[src/rtl/sc_rand_range_sampler.sv]
// sc_rand_range_sampler
//   Rejection sampler fed by the 8-bit pseudo-random shifter stage. On a
//   request it draws one word per clock from rand_data_InBUS and keeps the
//   first word below RANGE. If MAX_TRIES draws are all rejected, it produces
//   a deterministic fallback instead: (rand - RANGE) when that is below
//   RANGE, otherwise RANGE-1. The result is offered with a valid/ack
//   handshake.
//
// Ports
//   SC_RegSHIFTER_CLOCK_50      clock, rising edge
//   SC_RegSHIFTER_RESET_InHigh  asynchronous, active-high reset
//   rand_data_InBUS             random word, new value every clock
//   req_In                      request one sample (level, sampled in IDLE/HOLD)
//   ack_In                      consumer took sample_OutBUS
//   sample_OutBUS               accepted sample, stable while valid
//   sample_valid_Out            sample_OutBUS holds a fresh sample
//   busy_Out                    1 while drawing
//   fallback_Out                current sample came from the fallback path
//   reject_count_OutBUS         (SC_RANDSAMPLER_STATS_EN only) saturating
//                               count of rejected draws, cleared by reset
//
// Optional feature macro: SC_RANDSAMPLER_STATS_EN
module sc_rand_range_sampler #(
  parameter int DATAWIDTH = 8,
  parameter int RANGE     = 160,
  parameter int MAX_TRIES = 16,
  parameter int TRY_W     = 5
) (
  input  logic                 SC_RegSHIFTER_CLOCK_50,
  input  logic                 SC_RegSHIFTER_RESET_InHigh,
  input  logic [DATAWIDTH-1:0] rand_data_InBUS,
  input  logic                 req_In,
  input  logic                 ack_In,
  output logic [DATAWIDTH-1:0] sample_OutBUS,
  output logic                 sample_valid_Out,
  output logic                 busy_Out,
`ifdef SC_RANDSAMPLER_STATS_EN
  output logic [15:0]          reject_count_OutBUS,
`endif
  output logic                 fallback_Out
);

  // RANGE may equal 2^DATAWIDTH, so all range arithmetic is one bit wider.
  localparam logic [DATAWIDTH:0] RANGE_W  = (DATAWIDTH+1)'(RANGE);
  localparam logic [DATAWIDTH:0] RANGE_M1 = RANGE_W - 1'b1;
  localparam logic [TRY_W-1:0]   TRY_LAST = TRY_W'(MAX_TRIES - 1);

  typedef enum logic [1:0] {IDLE, DRAW, HOLD} state_t;

  state_t                 state_q, state_d;
  logic [TRY_W-1:0]       tries_q, tries_d;
  logic [DATAWIDTH-1:0]   sample_q, sample_d;
  logic                   valid_q, valid_d;
  logic                   busy_q, busy_d;
  logic                   fb_q, fb_d;
  logic                   reject;

  logic [DATAWIDTH:0]     rand_w, diff;
  logic                   accept;
  logic [DATAWIDTH-1:0]   fb_val;

  assign rand_w = {1'b0, rand_data_InBUS};
  assign accept = rand_w < RANGE_W;
  // Only evaluated on a reject (rand >= RANGE), so the difference never wraps.
  assign diff   = rand_w - RANGE_W;
  assign fb_val = (diff < RANGE_W) ? diff[DATAWIDTH-1:0] : RANGE_M1[DATAWIDTH-1:0];

  always_comb begin
    state_d  = state_q;
    tries_d  = tries_q;
    sample_d = sample_q;
    valid_d  = valid_q;
    fb_d     = fb_q;
    reject   = 1'b0;
    case (state_q)
      IDLE: begin
        if (req_In) begin
          state_d = DRAW;
          tries_d = '0;
        end
      end
      DRAW: begin
        if (accept) begin
          sample_d = rand_data_InBUS;
          fb_d     = 1'b0;
          valid_d  = 1'b1;
          state_d  = HOLD;
        end else begin
          reject = 1'b1;
          if (tries_q == TRY_LAST) begin
            sample_d = fb_val;
            fb_d     = 1'b1;
            valid_d  = 1'b1;
            state_d  = HOLD;
          end else begin
            tries_d = tries_q + 1'b1;
          end
        end
      end
      HOLD: begin
        if (ack_In) begin
          valid_d = 1'b0;
          if (req_In) begin
            state_d = DRAW;
            tries_d = '0;
          end else begin
            state_d = IDLE;
          end
        end
      end
      default: state_d = IDLE;
    endcase
    busy_d = (state_d == DRAW);
  end

  always_ff @(posedge SC_RegSHIFTER_CLOCK_50 or posedge SC_RegSHIFTER_RESET_InHigh) begin
    if (SC_RegSHIFTER_RESET_InHigh) begin
      state_q  <= IDLE;
      tries_q  <= '0;
      sample_q <= '0;
      valid_q  <= 1'b0;
      busy_q   <= 1'b0;
      fb_q     <= 1'b0;
    end else begin
      state_q  <= state_d;
      tries_q  <= tries_d;
      sample_q <= sample_d;
      valid_q  <= valid_d;
      busy_q   <= busy_d;
      fb_q     <= fb_d;
    end
  end

  assign sample_OutBUS    = sample_q;
  assign sample_valid_Out = valid_q;
  assign busy_Out         = busy_q;
  assign fallback_Out     = fb_q;

`ifdef SC_RANDSAMPLER_STATS_EN
  logic [15:0] rej_cnt_q;

  always_ff @(posedge SC_RegSHIFTER_CLOCK_50 or posedge SC_RegSHIFTER_RESET_InHigh) begin
    if (SC_RegSHIFTER_RESET_InHigh)
      rej_cnt_q <= '0;
    else if (reject && rej_cnt_q != 16'hFFFF)
      rej_cnt_q <= rej_cnt_q + 16'd1;
  end

  assign reject_count_OutBUS = rej_cnt_q;
`else
  logic unused_reject;
  assign unused_reject = reject;
`endif

endmodule

[config.mk]
export PLATFORM = ihp-sg13g2
export DESIGN_NAME = sc_rand_range_sampler
export DESIGN_NICKNAME = d
export VERILOG_FILES = /design/src/rtl/sc_rand_range_sampler.sv
export SDC_FILE = /design/constraint.sdc
export NUM_CORES = 1
export LEC_CHECK = 0
export ABC_AREA = 1
export BUFFER_PORTS_ARGS = -buffer_cell sg13g2_buf_2
export CAP_MARGIN = 25
export CELL_PAD_IN_SITES_DETAIL_PLACEMENT = 1
export CELL_PAD_IN_SITES_GLOBAL_PLACEMENT = 1
export CORE_MARGIN = 35
export CORE_UTILIZATION = 26
export DETAILED_ROUTE_END_ITERATION = 10
export GPL_TIMING_DRIVEN = 1
export PLACE_DENSITY_LB_ADDON = 0.3
export SYNTH_ARGS = -nofsm -noshare
export SYNTH_HDL_FRONTEND = slang
export SYNTH_SLANG_ARGS = --single-unit
[constraint.sdc]
create_clock -name SC_RegSHIFTER_CLOCK_50 -period 1.3 [get_ports SC_RegSHIFTER_CLOCK_50]
set_clock_uncertainty 0.15 [all_clocks]
set_input_delay 0.26 -clock SC_RegSHIFTER_CLOCK_50 [delete_from_list [all_inputs] [get_ports SC_RegSHIFTER_CLOCK_50]]
set_output_delay 0.26 -clock SC_RegSHIFTER_CLOCK_50 [all_outputs]
set_load 0.02 [all_outputs]
==> impl_summary.log, run 1 <==
INFO  metric critical_path.most_common_cell = sg13g2_nand2_2
INFO  metric syn-instance-count = 95
INFO  metric fin_setup_tns = 0 ns
INFO  metric pwr-share-clk = 15.7%
INFO  metric num-nets-final = 144
INFO  metric antenna_cells_inserted = 0
INFO  metric cts_setup_buffers = 0
INFO  metric outcome = finished, final reports clean
INFO  metric transition_time_at_the_pin_with_the_least_slew_margin = 0.2249 ns
INFO  metric first_pass_iters = 2
INFO  metric min-delay-path-class = in2reg
INFO  metric gpl.final_weighted_congestion = 0.5081
INFO  metric final.period_utilization = 92.52%
INFO  metric postSynthRegisterBits = 17
INFO  metric data_required_critical_path = 1.20 ns
INFO  metric detailed_place_hpwl = 2622 µm
INFO  metric power.share.combinational = 25.7%
INFO  metric setup.worst_path.start_class = flip-flop
INFO  metric initial_core_util = 27.33%
INFO  metric cts.root.buffer_cell = sg13g2_buf_4
INFO  metric crit_fanout = 8
INFO  metric grt_start_max_net_pins = 9
INFO  metric switching_share = 26.97%
INFO  metric first_global_vias = 771
INFO  metric hold_ws = 0.1048 ns
INFO  metric worst_slew_margin_rel = 91.03%
INFO  metric drc_marker_count_from_the_first_detailed_route_iteration = 16
INFO  metric htreeDepth = 2
INFO  metric finalNonFillerCells = 133
INFO  metric clock_tree.buffer_depth = 2
INFO  metric pin_count = 23
INFO  metric synth_nets = 107
INFO  metric finalHoldViolCount = 0
INFO  metric drive_gt1_share = 24.81%
INFO  metric synth_top_area_share = 56.67%
INFO  metric cts_inserted_buffers = 5
INFO  metric synth.lib_cells_used.distinct = 16
INFO  metric synth.largest_area_cell = sg13g2_dfrbpq_1
INFO  metric buffer_ports.inserted = 22
INFO  metric clkSlewWorstSetupHoldPaths = 0.04 ns
INFO  metric synth_area_leaders = sg13g2_dfrbpq_1 (57%), sg13g2_nand2_1 (11%), sg13g2_o21ai_1 (8.0%)
INFO  metric grt_setup_unrepaired = false
INFO  metric vias_post_dr = 695
INFO  metric post-layout-total-power = 0.001749 W
INFO  metric antenna_found_initial = 0
INFO  metric seq_power_share = 58.6%
INFO  metric drv_fanout = 0
INFO  metric cts_num_sinks = 17
INFO  metric irDropWorstVdd = 4.211 mV
INFO  metric mappedNetlistArea = 1470 µm²
INFO  metric core_region_area = 5378 µm²
INFO  metric area_growth_syn_to_layout = 22.47%
INFO  metric worst_skew_pair.late_latency = 0.19 ns
INFO  metric ant_nets = 0
INFO  metric finalCriticalPeriod = 1.203 ns
INFO  metric cpLargestDelayFamily = simple AND/OR/NAND/NOR gates
INFO  metric cell_internal_pwr = 0.001277 W
INFO  metric total_power_density_per_cell_area = 971.8 nW/µm²
INFO  metric avg_cell_area_syn = 15.47 µm²
INFO  metric timing.critical_path.slowest_stage_cell = sg13g2_dfrbpq_1
INFO  metric rrSetupSlack = 0.1 ns
INFO  metric dpl_cell_area = 1711 µm²
INFO  metric clock_tree_from_tritoncts = built
INFO  metric die_height = 145.2 µm
INFO  metric max_freq = 831.4 MHz
INFO  metric critical-path-max-stage-delay = 0.23 ns
INFO  metric cts_hold_buf = 0
INFO  metric rows = 19
INFO  metric total_overflow_reported_by_the_global_router = 0
INFO  metric power_switching = 0.0004717 W
INFO  metric crit_path_cell_trace = nand2_2 -> nor2b_2 -> nand3_1 -> nand2_1 -> nand2_2 -> buf_1 -> o21ai_1
INFO  metric synthesis.yosys.warnings = 1
INFO  metric grt_first_pass_wirelength = 4917 µm
INFO  metric place.detailed.instances = 125
INFO  metric drv_cap = 0
INFO  metric drt_drc_violations_left = 0
INFO  metric postLayoutCellArea = 1800 µm²
INFO  metric cp-end-kind = flip-flop
INFO  metric crit_arrival = 1.11 ns
INFO  metric floorplan_die_area = 21080 µm²
INFO  metric power.static_leakage = 217.0 nW
INFO  metric n_tap_cell = 0
INFO  metric number_of_instances_resized_during_post_cts_repair = 0
INFO  metric via_per_inst = 5.226
INFO  metric grt_use_total = 2.165%
INFO  metric finalSetupViolations = 0
INFO  metric drt_wl_total = 3169 µm
INFO  metric fp.dieW = 145.2 µm
INFO  metric critPathBufInv = 1
INFO  metric critical_path_class = reg2reg
INFO  metric route.detailed.wl_per_inst = 23.83 µm
INFO  metric report.final.slew_viol_count = 0
INFO  metric synth_seq_area_share = 56.67%
==> synthesized netlist by cell type <==
cell,number
sg13g2_a21oi_1,2
sg13g2_a21oi_2,1
sg13g2_and3_1,1
sg13g2_buf_8,1
sg13g2_dfrbpq_1,17
sg13g2_inv_1,16
sg13g2_nand2_1,22
sg13g2_nand2_2,3
sg13g2_nand2b_1,1
sg13g2_nand3_1,9
sg13g2_nor2_1,4
sg13g2_nor2_2,1
sg13g2_nor2b_1,1
sg13g2_nor2b_2,1
sg13g2_nor3_1,2
sg13g2_o21ai_1,13
==> cells in the final DEF (no fill, tap or decap) <==
| cell type | Yosys | final |
|---|---|---|
| sg13g2_nand2_1 | 22 | 22 |
| sg13g2_buf_4 | 0 | 5 |
| sg13g2_nand3_1 | 9 | 9 |
| sg13g2_inv_1 | 16 | 19 |
| sg13g2_dfrbpq_1 | 17 | 17 |
| sg13g2_a21oi_1 | 2 | 2 |
| sg13g2_a21oi_2 | 1 | 1 |
| sg13g2_nand2_2 | 3 | 3 |
| sg13g2_nor2b_1 | 1 | 1 |
| sg13g2_nor2b_2 | 1 | 1 |
| sg13g2_buf_2 | 0 | 22 |
| sg13g2_o21ai_1 | 13 | 13 |
| sg13g2_nand2b_1 | 1 | 1 |
| sg13g2_nor2_1 | 4 | 4 |
| sg13g2_buf_1 | 0 | 9 |
| sg13g2_nor2_2 | 1 | 1 |
| sg13g2_nor3_1 | 2 | 2 |
| sg13g2_and3_1 | 1 | 1 |
==> through the flow <==
| step | worst slack, ns | util, % |
|---|---|---|
| after floorplan | 0.2142 | - |
| after CTS | 0.09880 | 33.47 |
| after global placement | 0.1217 | 31.82 |
| final | 0.09725 | 33.47 |
| after detailed placement | 0.09159 | 31.82 |
| after global routing | 0.01244 | 33.47 |
==> logic make-up (layout without fill, tap and decap cells) <==
kind of cell           Yosys count  count (layout)  share of synthesized area (%)
AOI/OAI and AO/OA               16              16                          10.25
DFF                             17              17                          56.67
and+or+nand+nor                 45              45                          25.56
buffers and inverters           17              55                          7.531
==> worst reg2reg max path, delay by kind of cell, from the launching register on <==
kind,cells,stage delay [ns]
buffers and inverters,1,0.14
AOI/OAI and AO/OA,1,0.12
and+or+nand+nor,5,0.44
DFF,1,0.23
==> path summary, 6_finish.rpt <==
path,start,end,depth (start not counted)
worst max-delay path,tries_q[0],sample_OutBUS[5],7
worst min-delay path,rand_data_InBUS[2],sample_OutBUS[2],3
worst max register to register,tries_q[0],sample_OutBUS[5],7
worst min register to register,sample_OutBUS[7],sample_OutBUS[7],2
max in group asynchronous,SC_RegSHIFTER_RESET_InHigh,tries_q[1],3
min in group asynchronous,SC_RegSHIFTER_RESET_InHigh,sample_OutBUS[3],2
==> layout make-up <==
cell class | instances | area, µm²
Sequential cell | 17 | 832.8
Fill cell | 408 | 3578
Timing Repair Buffer | 31 | 264.9
Clock inverter | 3 | 16.33
Inverter | 16 | 87.09
Multi-Input combinational cell | 61 | 526.2
Clock buffer | 5 | 72.58
==> metal layers <==
layer / part of all wire (%) / wire length [µm] / global-route usage, % / vias up
Metal1: - / - / - / 392
Metal2: 51 / 1602 / 4.527 / 303
Metal3: 49 / 1566 / 4.154 / 0
Metal4: 0 / 0 / 0 / 0
Metal5: 0 / 0 / 0 / -
==> power by group through the flow <==
stage | sequential, W | combinational, W | clock (W)
finish | 0.00102 | 0.000450 | 0.000274
global placement | 0.00103 | 0.000458 | 0
CTS | 0.00103 | 0.000467 | 0.000287
floorplan | 0.00111 | 0.000181 | 0
global route | 0.00104 | 0.000508 | 0.000310
detailed placement | 0.00103 | 0.000465 | 0
==> flip-flops by register name, summed over array words and instances (netlist names) <==
register          count
tries_q               5
state_q               2
sample_OutBUS         8
sample_valid_Out      1
fallback_Out          1
No activity file was read; power rests on OpenSTA's default activity.
==> inputs of run 2 (changes only) <==
--- a/config.mk
+++ b/config.mk
@@ -10,6 +10,7 @@
 export CAP_MARGIN = 25
 export CELL_PAD_IN_SITES_DETAIL_PLACEMENT = 1
 export CELL_PAD_IN_SITES_GLOBAL_PLACEMENT = 1
+export CORE_ASPECT_RATIO = 1.2
 export CORE_MARGIN = 35
 export CORE_UTILIZATION = 26
 export DETAILED_ROUTE_END_ITERATION = 10
==> constraint.sdc (replaced) <==
create_clock -name SC_RegSHIFTER_CLOCK_50 -period 1.3 [get_ports SC_RegSHIFTER_CLOCK_50]
set_clock_uncertainty 0.15 [all_clocks]
set_input_delay 0.26 -clock SC_RegSHIFTER_CLOCK_50 [delete_from_list [all_inputs] [get_ports SC_RegSHIFTER_CLOCK_50]]
set_output_delay 0.26 -clock SC_RegSHIFTER_CLOCK_50 [all_outputs]
set_load 0.01 [all_outputs]
==> run 2 against run 1 <==
Clock power hardly changed. Wire length rose by 6.4%. Critical path depth decreased by 1. Final area is 1.1% lower. Global-route usage about the same. Worst setup slack better by 0.037 ns. Register-to-register slack improved by 0.04 ns. Non-clock buffer count fell by 3. Sequential share of layout area grew 0.52 points.
==> impl_summary.log, run 2 (synthesis results as in run 1) <==
INFO  metric crit_path_cell_trace = inv_1 -> nor2_2 -> nand3_1 -> nand2_2 -> nand2_1 -> nand2_1
INFO  metric transition_time_at_the_pin_with_the_least_slew_margin = 0.2581 ns (+0.03314 ns)
INFO  metric min-delay-path-class = in2reg
INFO  metric htreeDepth = 2 (unchanged)
INFO  metric layout_common_cells = sg13g2_buf_2 (23), sg13g2_nand2_1 (22), sg13g2_inv_1 (19)
INFO  metric via_per_inst = 5.385 (+3.0%)
INFO  metric worst_skew_pair.late_latency = 0.19 ns (about the same)
INFO  metric floorplan_die_area = 21120 µm² (+0.20%)
INFO  metric report.final.slew_viol_count = 0 (unchanged)
INFO  metric die_height = 152.4 µm (+4.9%)
INFO  metric largest_reg_flops = 8 (unchanged)
INFO  metric cp-end-kind = flip-flop
INFO  metric pin_count = 23 (unchanged)
INFO  metric drt_wl_total = 3372 µm (+6.4%)
INFO  metric post-layout-total-power = 0.001696 W (-3.0%)
INFO  metric clkSlewWorstSetupHoldPaths = 0.04 ns (about the same)
INFO  metric grt_util_metal2 = 5.387% (+0.86 points)
INFO  metric rows = 21 (+2)
INFO  metric total_power_density_per_cell_area = 953.1 nW/µm² (-1.9%)
INFO  metric use_metal4 = 0% (unchanged)
INFO  metric cts_setup_buffers = 0 (unchanged)
INFO  metric outcome = finished, final reports clean
INFO  metric drive_gt1_share = 26.15% (+1.3 points)
INFO  metric detailed_place_hpwl = 2725 µm (+3.9%)
INFO  metric place.detailed.instances = 122 (-2.4%)
INFO  metric antenna_cells_inserted = 0 (unchanged)
INFO  metric hold_path_depth = 3 (unchanged)
INFO  metric timing.critical_path.slowest_stage_cell = sg13g2_nand3_1
INFO  metric whs_endpoint = sample_OutBUS[3]
INFO  metric critical_path.most_common_cell = sg13g2_nand2_1
INFO  metric critical_path_class = reg2reg
INFO  metric drv_fanout = 0 (unchanged)
INFO  metric final_core_util = 32.90% (-0.57 points)
INFO  metric gr-max-usage-layer = Metal2
INFO  metric cts.root.buffer_cell = sg13g2_buf_4
INFO  metric first_global_vias = 769 (-0.26%)
INFO  metric initial_core_util = 27.16% (-0.16 points)
INFO  metric grt_start_max_net_pins = 9 (unchanged)
INFO  metric clock_tree_from_tritoncts = built
INFO  metric hold_start = rand_data_InBUS[3]
INFO  metric buffer_ports.inserted = 22 (unchanged)
INFO  metric critPathBufInv = 1 (unchanged)
INFO  metric max_freq = 858.0 MHz (+3.2%)
INFO  metric finalCriticalPeriod = 1.166 ns (-0.03723 ns)
INFO  metric grt_use_total = 2.198% (+0.033 points)
INFO  metric gpl.final_weighted_congestion = 0.5248 (+3.3%)
INFO  metric fp.dieW = 138.6 µm (-4.5%)
INFO  metric fin_setup_tns = 0 ns (unchanged)
INFO  metric worstReg2RegStart = state_q[0]
INFO  metric cts_num_sinks = 17 (unchanged)
INFO  metric drv_cap = 0 (unchanged)
INFO  metric grt_first_pass_wirelength = 5018 µm (+2.1%)
INFO  metric crit_arrival = 1.08 ns (-0.03 ns)
INFO  metric worst_slew_margin_rel = 89.71% (-1.3 points)
INFO  metric drc_marker_count_from_the_first_detailed_route_iteration = 12 (-4)
INFO  metric data_required_critical_path = 1.22 ns (+0.02 ns)
INFO  metric clock_tree.buffer_depth = 2 (unchanged)
INFO  metric power.static_leakage = 219.9 nW (+1.3%)
INFO  metric finalNonFillerCells = 130 (-2.3%)
INFO  metric drt_drc_violations_left = 0 (unchanged)
INFO  metric core_region_area = 5411 µm² (+0.61%)
INFO  metric use_metal3 = 3.574% (-0.58 points)
INFO  metric route.detailed.wl_per_inst = 25.94 µm (+8.9%)
INFO  metric final_common_cell = sg13g2_buf_2
INFO  metric final.period_utilization = 89.65% (-2.9 points)
INFO  metric antenna_found_initial = 0 (unchanged)
INFO  metric first_pass_iters = 4 (+2)
INFO  metric grt_setup_unrepaired = false
INFO  metric endpoint_of_the_lowest_slack_register_to_register_path = tries_q[3]
INFO  metric vias_post_dr = 700 (+0.72%)
INFO  metric cpLargestDelayFamily = simple AND/OR/NAND/NOR gates
INFO  metric finalHoldViolCount = 0 (unchanged)
INFO  metric timing.reg2reg.worst_path_depth = 6 (-1)
INFO  metric setup.worst_path.start_class = flip-flop
INFO  metric finalSetupViolations = 0 (unchanged)
INFO  metric cts_inserted_buffers = 5 (unchanged)
INFO  metric cts_hold_buf = 0 (unchanged)
INFO  metric total_overflow_reported_by_the_global_router = 0 (unchanged)
INFO  metric num-nets-final = 141 (-2.1%)
INFO  metric ant_nets = 0 (unchanged)
INFO  metric crit_fanout = 6 (-2)
INFO  metric n_tap_cell = 0 (unchanged)
INFO  metric layout.filler_cells = 410 (+0.49%)
INFO  metric area_growth_syn_to_layout = 21.11%
INFO  metric critical-path-max-stage-delay = 0.27 ns (+0.04 ns)
INFO  metric hold_ws = 0.1011 ns (-0.003695 ns)
INFO  metric rrSetupSlack = 0.13 ns (+0.04 ns)
INFO  metric irDropWorstVdd = 2.114 mV (-50%)
-- run 2: area by class of cell --
class	instances	area, µm²	area share [%]
Clock buffer	5	72.58	4.077
Inverter	16	87.09	4.893
Clock inverter	3	16.33	0.9174
Multi-Input combinational cell	61	526.2	29.56
Timing Repair Buffer	28	244.9	13.76
Sequential cell	17	832.8	46.79
-- run 2: how the worst max path moves through the flow --
stage,startpoint,slack (ns),cells past startpoint,end
4_1_cts,tries_q[0],0.07,7,sample_OutBUS[2]
5_1_grt,tries_q[0],0.03,7,sample_OutBUS[1]
3_5_place_dp,rand_data_InBUS[5],0.05,7,tries_q[1]
6_report,state_q[0],0.13,6,tries_q[3]
3_3_place_gp,rand_data_InBUS[5],0.12,7,tries_q[2]
2_1_floorplan,tries_q[0],0.21,7,sample_OutBUS[7]
-- run 2: worst min-delay path, delay by kind of cell --
| kind | cells | cell delay, ns |
|---|---|---|
| AOI/OAI and AO/OA | 1 | 0.05 |
| buffers and inverters | 2 | 0.09 |
-- run 2: through the flow --
stage / setup WS, ns / area, µm²
after global routing: 0.03186 / 1780
after CTS: 0.07106 / 1778
after detailed placement: 0.05260 / 1689
after floorplan: 0.2142 / 1470
after global placement: 0.1197 / 1689
final: 0.1345 / 1780
-- run 2: where the power goes --
part	switching (W)	total, W	internal (W)
sequential	0.0000691	0.00103	0.000960
clock	0.000128	0.000276	0.000148
combinational	0.000229	0.000391	0.000162
total	0.000427	0.00170	0.00127
-- run 2: repair_timing --
action,in CTS,in global routing
endpoints found under the setup margin,0,1
hold endpoints to repair,0,0
gates resized for setup,0,1
-- run 2: layer usage --
layer / up-vias / wire [µm]
Metal5: - / 0
Metal4: 0 / 0
Metal3: 0 / 1482
Metal2: 315 / 1889
Metal1: 385 / -
==> inputs of run 3 (changes only) <==
--- a/config.mk
+++ b/config.mk
@@ -6,7 +6,7 @@
 export NUM_CORES = 1
 export LEC_CHECK = 0
 export ABC_AREA = 1
-export BUFFER_PORTS_ARGS = -buffer_cell sg13g2_buf_2
+export BUFFER_PORTS_ARGS = -buffer_cell sg13g2_buf_4
 export CAP_MARGIN = 25
 export CELL_PAD_IN_SITES_DETAIL_PLACEMENT = 1
 export CELL_PAD_IN_SITES_GLOBAL_PLACEMENT = 1
==> run 3 against run 2 <==
First-iteration DRC count unchanged. Largest power group unchanged. Via count did not move. Highest routed layer unchanged. Combinational power up 17%. Register-to-register slack is essentially flat. Final area grew 8.0%. Largest cell class unchanged. Sequential share of layout area fell by 3.4 points. Sequential power barely moved.
==> impl_summary.log, run 3 (synthesis results as in run 1) <==
INFO  metric drt_drc_violations_left = 0 (unchanged)
INFO  metric htreeDepth = 2 (unchanged)
INFO  metric ant_nets = 0 (unchanged)
INFO  metric grt_use_total = 2.110% (-0.088 points)
INFO  metric cts_num_sinks = 17 (unchanged)
INFO  metric hold_start = rand_data_InBUS[3]
INFO  metric first_pass_iters = 2 (-2)
INFO  metric vias_post_dr = 700 (unchanged)
INFO  metric number_of_instances_resized_during_post_cts_repair = 0 (unchanged)
INFO  metric drive_gt1_share = 26.52% (+0.36 points)
INFO  metric largest_reg_flops = 8 (unchanged)
INFO  metric finalHoldViolCount = 0 (unchanged)
INFO  metric drv_fanout = 0 (unchanged)
INFO  metric data_required_critical_path = 1.20 ns (-0.02 ns)
INFO  metric power.share.combinational = 26.1% (+3.0 points)
INFO  metric irDropWorstVdd = 2.314 mV (+9.5%)
INFO  metric area_growth_syn_to_layout = 30.74%
INFO  metric grt_setup_unrepaired = false
INFO  metric pwr-share-clk = 15.4% (-0.9 points)
INFO  metric n_tap_cell = 0 (unchanged)
INFO  metric cell_internal_pwr = 0.001346 W (+6.0%)
INFO  metric detail_route.wirelength.metal2 = 1674 µm (-11%)
INFO  metric crit_arrival = 1.06 ns (-0.02 ns)
INFO  metric timing.final.ws_setup = 0.1407 ns (+0.006195 ns)
INFO  metric wl_metal3 = 1458 µm (-1.6%)
INFO  metric min-delay-path-class = in2reg
INFO  metric grt_start_max_net_pins = 9 (unchanged)
INFO  metric gpl.final_weighted_congestion = 0.5270 (+0.42%)
INFO  metric detailed_place_hpwl = 2630 µm (-3.5%)
INFO  metric worst_slew_margin_rel = 89.66% (about the same)
INFO  metric total_overflow_reported_by_the_global_router = 0 (unchanged)
INFO  metric buffer_ports.inserted = 22 (unchanged)
INFO  metric endpoint_of_the_lowest_slack_register_to_register_path = sample_OutBUS[7]
INFO  metric total_power_density_per_cell_area = 915.1 nW/µm² (-4.0%)
INFO  metric antenna_found_initial = 0 (unchanged)
INFO  metric core_region_area = 5411 µm² (unchanged)
INFO  metric pin_count = 23 (unchanged)
INFO  metric seq_power_share = 58.5% (-2.1 points)
INFO  metric cp-end-kind = flip-flop
INFO  metric outcome = finished, final reports clean
INFO  metric layout.filler_cells = 398 (-2.9%)
INFO  metric setup.worst_path.start_class = flip-flop
INFO  metric place.detailed.instances = 124 (+1.6%)
INFO  metric cts_hold_buf = 0 (unchanged)
INFO  metric power.static_leakage = 215.5 nW (-2.0%)
INFO  metric cts_setup_buffers = 0 (unchanged)
INFO  metric fin_setup_tns = 0 ns (unchanged)
INFO  metric clock_tree.buffer_depth = 2 (unchanged)
INFO  metric final_common_cell = sg13g2_buf_4
INFO  metric detailedPlace.worstSlack = 0.1170 ns (+0.06441 ns)
INFO  metric timing.critical_path.slowest_stage_cell = sg13g2_dfrbpq_1
INFO  metric num-nets-final = 143 (+1.4%)
INFO  metric timing.reg2reg.worst_path_depth = 7 (+1)
INFO  metric finalCriticalPeriod = 1.159 ns (-0.006195 ns)
INFO  metric critical_path.most_common_cell = sg13g2_nand2_2
INFO  metric transition_time_at_the_pin_with_the_least_slew_margin = 0.2593 ns (+0.001198 ns)
INFO  metric worst_skew_pair.late_latency = 0.18 ns (about the same)
INFO  metric critical-path-max-stage-delay = 0.22 ns (-0.05 ns)
INFO  metric cts_inserted_buffers = 5 (unchanged)
INFO  metric switching_share = 23.46% (-1.7 points)
INFO  metric layout_common_cells = sg13g2_buf_4 (28), sg13g2_nand2_1 (22), sg13g2_inv_1 (19)
INFO  metric critical_path_class = reg2reg
INFO  metric finalSetupViolations = 0 (unchanged)
INFO  metric drc_marker_count_from_the_first_detailed_route_iteration = 12 (unchanged)
INFO  metric highest_metal_layer_with_signal_wires = Metal3
INFO  metric clkSlewWorstSetupHoldPaths = 0.04 ns (about the same)
INFO  metric report.final.slew_viol_count = 0 (unchanged)
INFO  metric rows = 21 (unchanged)
INFO  metric drt_wl_total = 3133 µm (-7.1%)
INFO  metric clock_tree_from_tritoncts = built
INFO  metric cts.root.buffer_cell = sg13g2_buf_4
INFO  metric whs_endpoint = sample_OutBUS[3]
INFO  metric rrSetupSlack = 0.14 ns (about the same)
INFO  metric crit_path_cell_trace = nand2_2 -> nor2b_2 -> nand3_1 -> nand2_1 -> nand2_2 -> buf_2 -> o21ai_1
INFO  metric via_per_inst = 5.303 (-1.5%)
INFO  metric hold_path_depth = 3 (unchanged)
INFO  metric route.metal4.wl = 0 µm (unchanged)
INFO  metric antenna_cells_inserted = 0 (unchanged)
INFO  metric die_height = 152.4 µm (unchanged)
INFO  metric max_freq = 862.6 MHz (+0.53%)
INFO  metric postLayoutCellArea = 1921 µm² (+8.0%)
INFO  metric route.detailed.wl_per_inst = 23.73 µm (-8.5%)
INFO  metric final.period_utilization = 89.18% (-0.48 points)
INFO  metric fp.dieW = 138.6 µm (unchanged)
INFO  metric worstReg2RegStart = tries_q[0]
INFO  metric power_switching = 0.0004125 W (-3.3%)
INFO  metric drv_cap = 0 (unchanged)
INFO  metric finalNonFillerCells = 132 (+1.5%)
INFO  metric first_global_vias = 752 (-2.2%)
INFO  metric dpl_cell_area = 1833 µm² (+8.5%)
INFO  metric floorplan_die_area = 21120 µm² (unchanged)
INFO  metric crit_fanout = 8 (+2)
INFO  metric grt_first_pass_wirelength = 4867 µm (-3.0%)
INFO  metric initial_core_util = 27.16% (unchanged)
run 3: cell count changes in the layout (fill, tap and decap cells not counted), sizes merged:
cell  before  now
buf       33   35
run 3: power groups by stage:
| stage | combinational (W) | clock (W) | sequential (W) |
|---|---|---|---|
| 3_3_place_gp | 0.000475 | 0 | 0.00103 |
| 2_1_floorplan | 0.000182 | 0 | 0.00105 |
| 5_1_grt | 0.000521 | 0.000309 | 0.00104 |
| 3_5_place_dp | 0.000480 | 0 | 0.00104 |
| 4_1_cts | 0.000485 | 0.000285 | 0.00103 |
| 6_report | 0.000459 | 0.000271 | 0.00103 |
run 3: cell type report:
class / instances / area, µm² / area share, %
clock buffer: 5 / 72.58 / 3.777
clock inverter: 3 / 16.33 / 0.8499
inverter: 16 / 87.09 / 4.533
multi-input combinational: 61 / 526.2 / 27.38
sequential: 17 / 832.8 / 43.34
timing repair buffer: 30 / 386.5 / 20.11
run 3: worst max path at each step:
| stage | endpoint | cells after the start | from | slack [ns] |
|---|---|---|---|---|
| after floorplan | sample_OutBUS[7] | 7 | tries_q[0] | 0.21 |
| after global placement | sample_OutBUS[7] | 8 | rand_data_InBUS[5] | 0.14 |
| after detailed placement | sample_OutBUS[2] | 8 | rand_data_InBUS[5] | 0.12 |
| after CTS | sample_OutBUS[7] | 7 | tries_q[0] | 0.15 |
| after global routing | sample_OutBUS[7] | 7 | tries_q[0] | 0.04 |
| final | sample_OutBUS[7] | 7 | tries_q[0] | 0.14 |
run 3: worst max-delay path, delay by kind of cell, from the launching register on:
kind | cells | cell delay, ns
and+or+nand+nor | 5 | 0.43
DFF | 1 | 0.22
AOI/OAI and AO/OA | 1 | 0.10
buffers and inverters | 1 | 0.14
run 3: through the flow:
stage,total power [W],utilization (%),hold WS (ns)
final,0.001758,35.51,0.1024
after global routing,0.001873,35.51,0.09413
after CTS,0.001801,35.51,0.09703
after detailed placement,0.001519,33.87,0.1360
after global placement,0.001509,33.87,0.1294
after floorplan,0.001236,-,0.1366
run 3: routing by layer:
metal / global-route usage, % / up-vias
Metal5: 0 / -
Metal4: 0 / 0
Metal3: 3.689 / 0
Metal2: 4.846 / 314
Metal1: - / 386
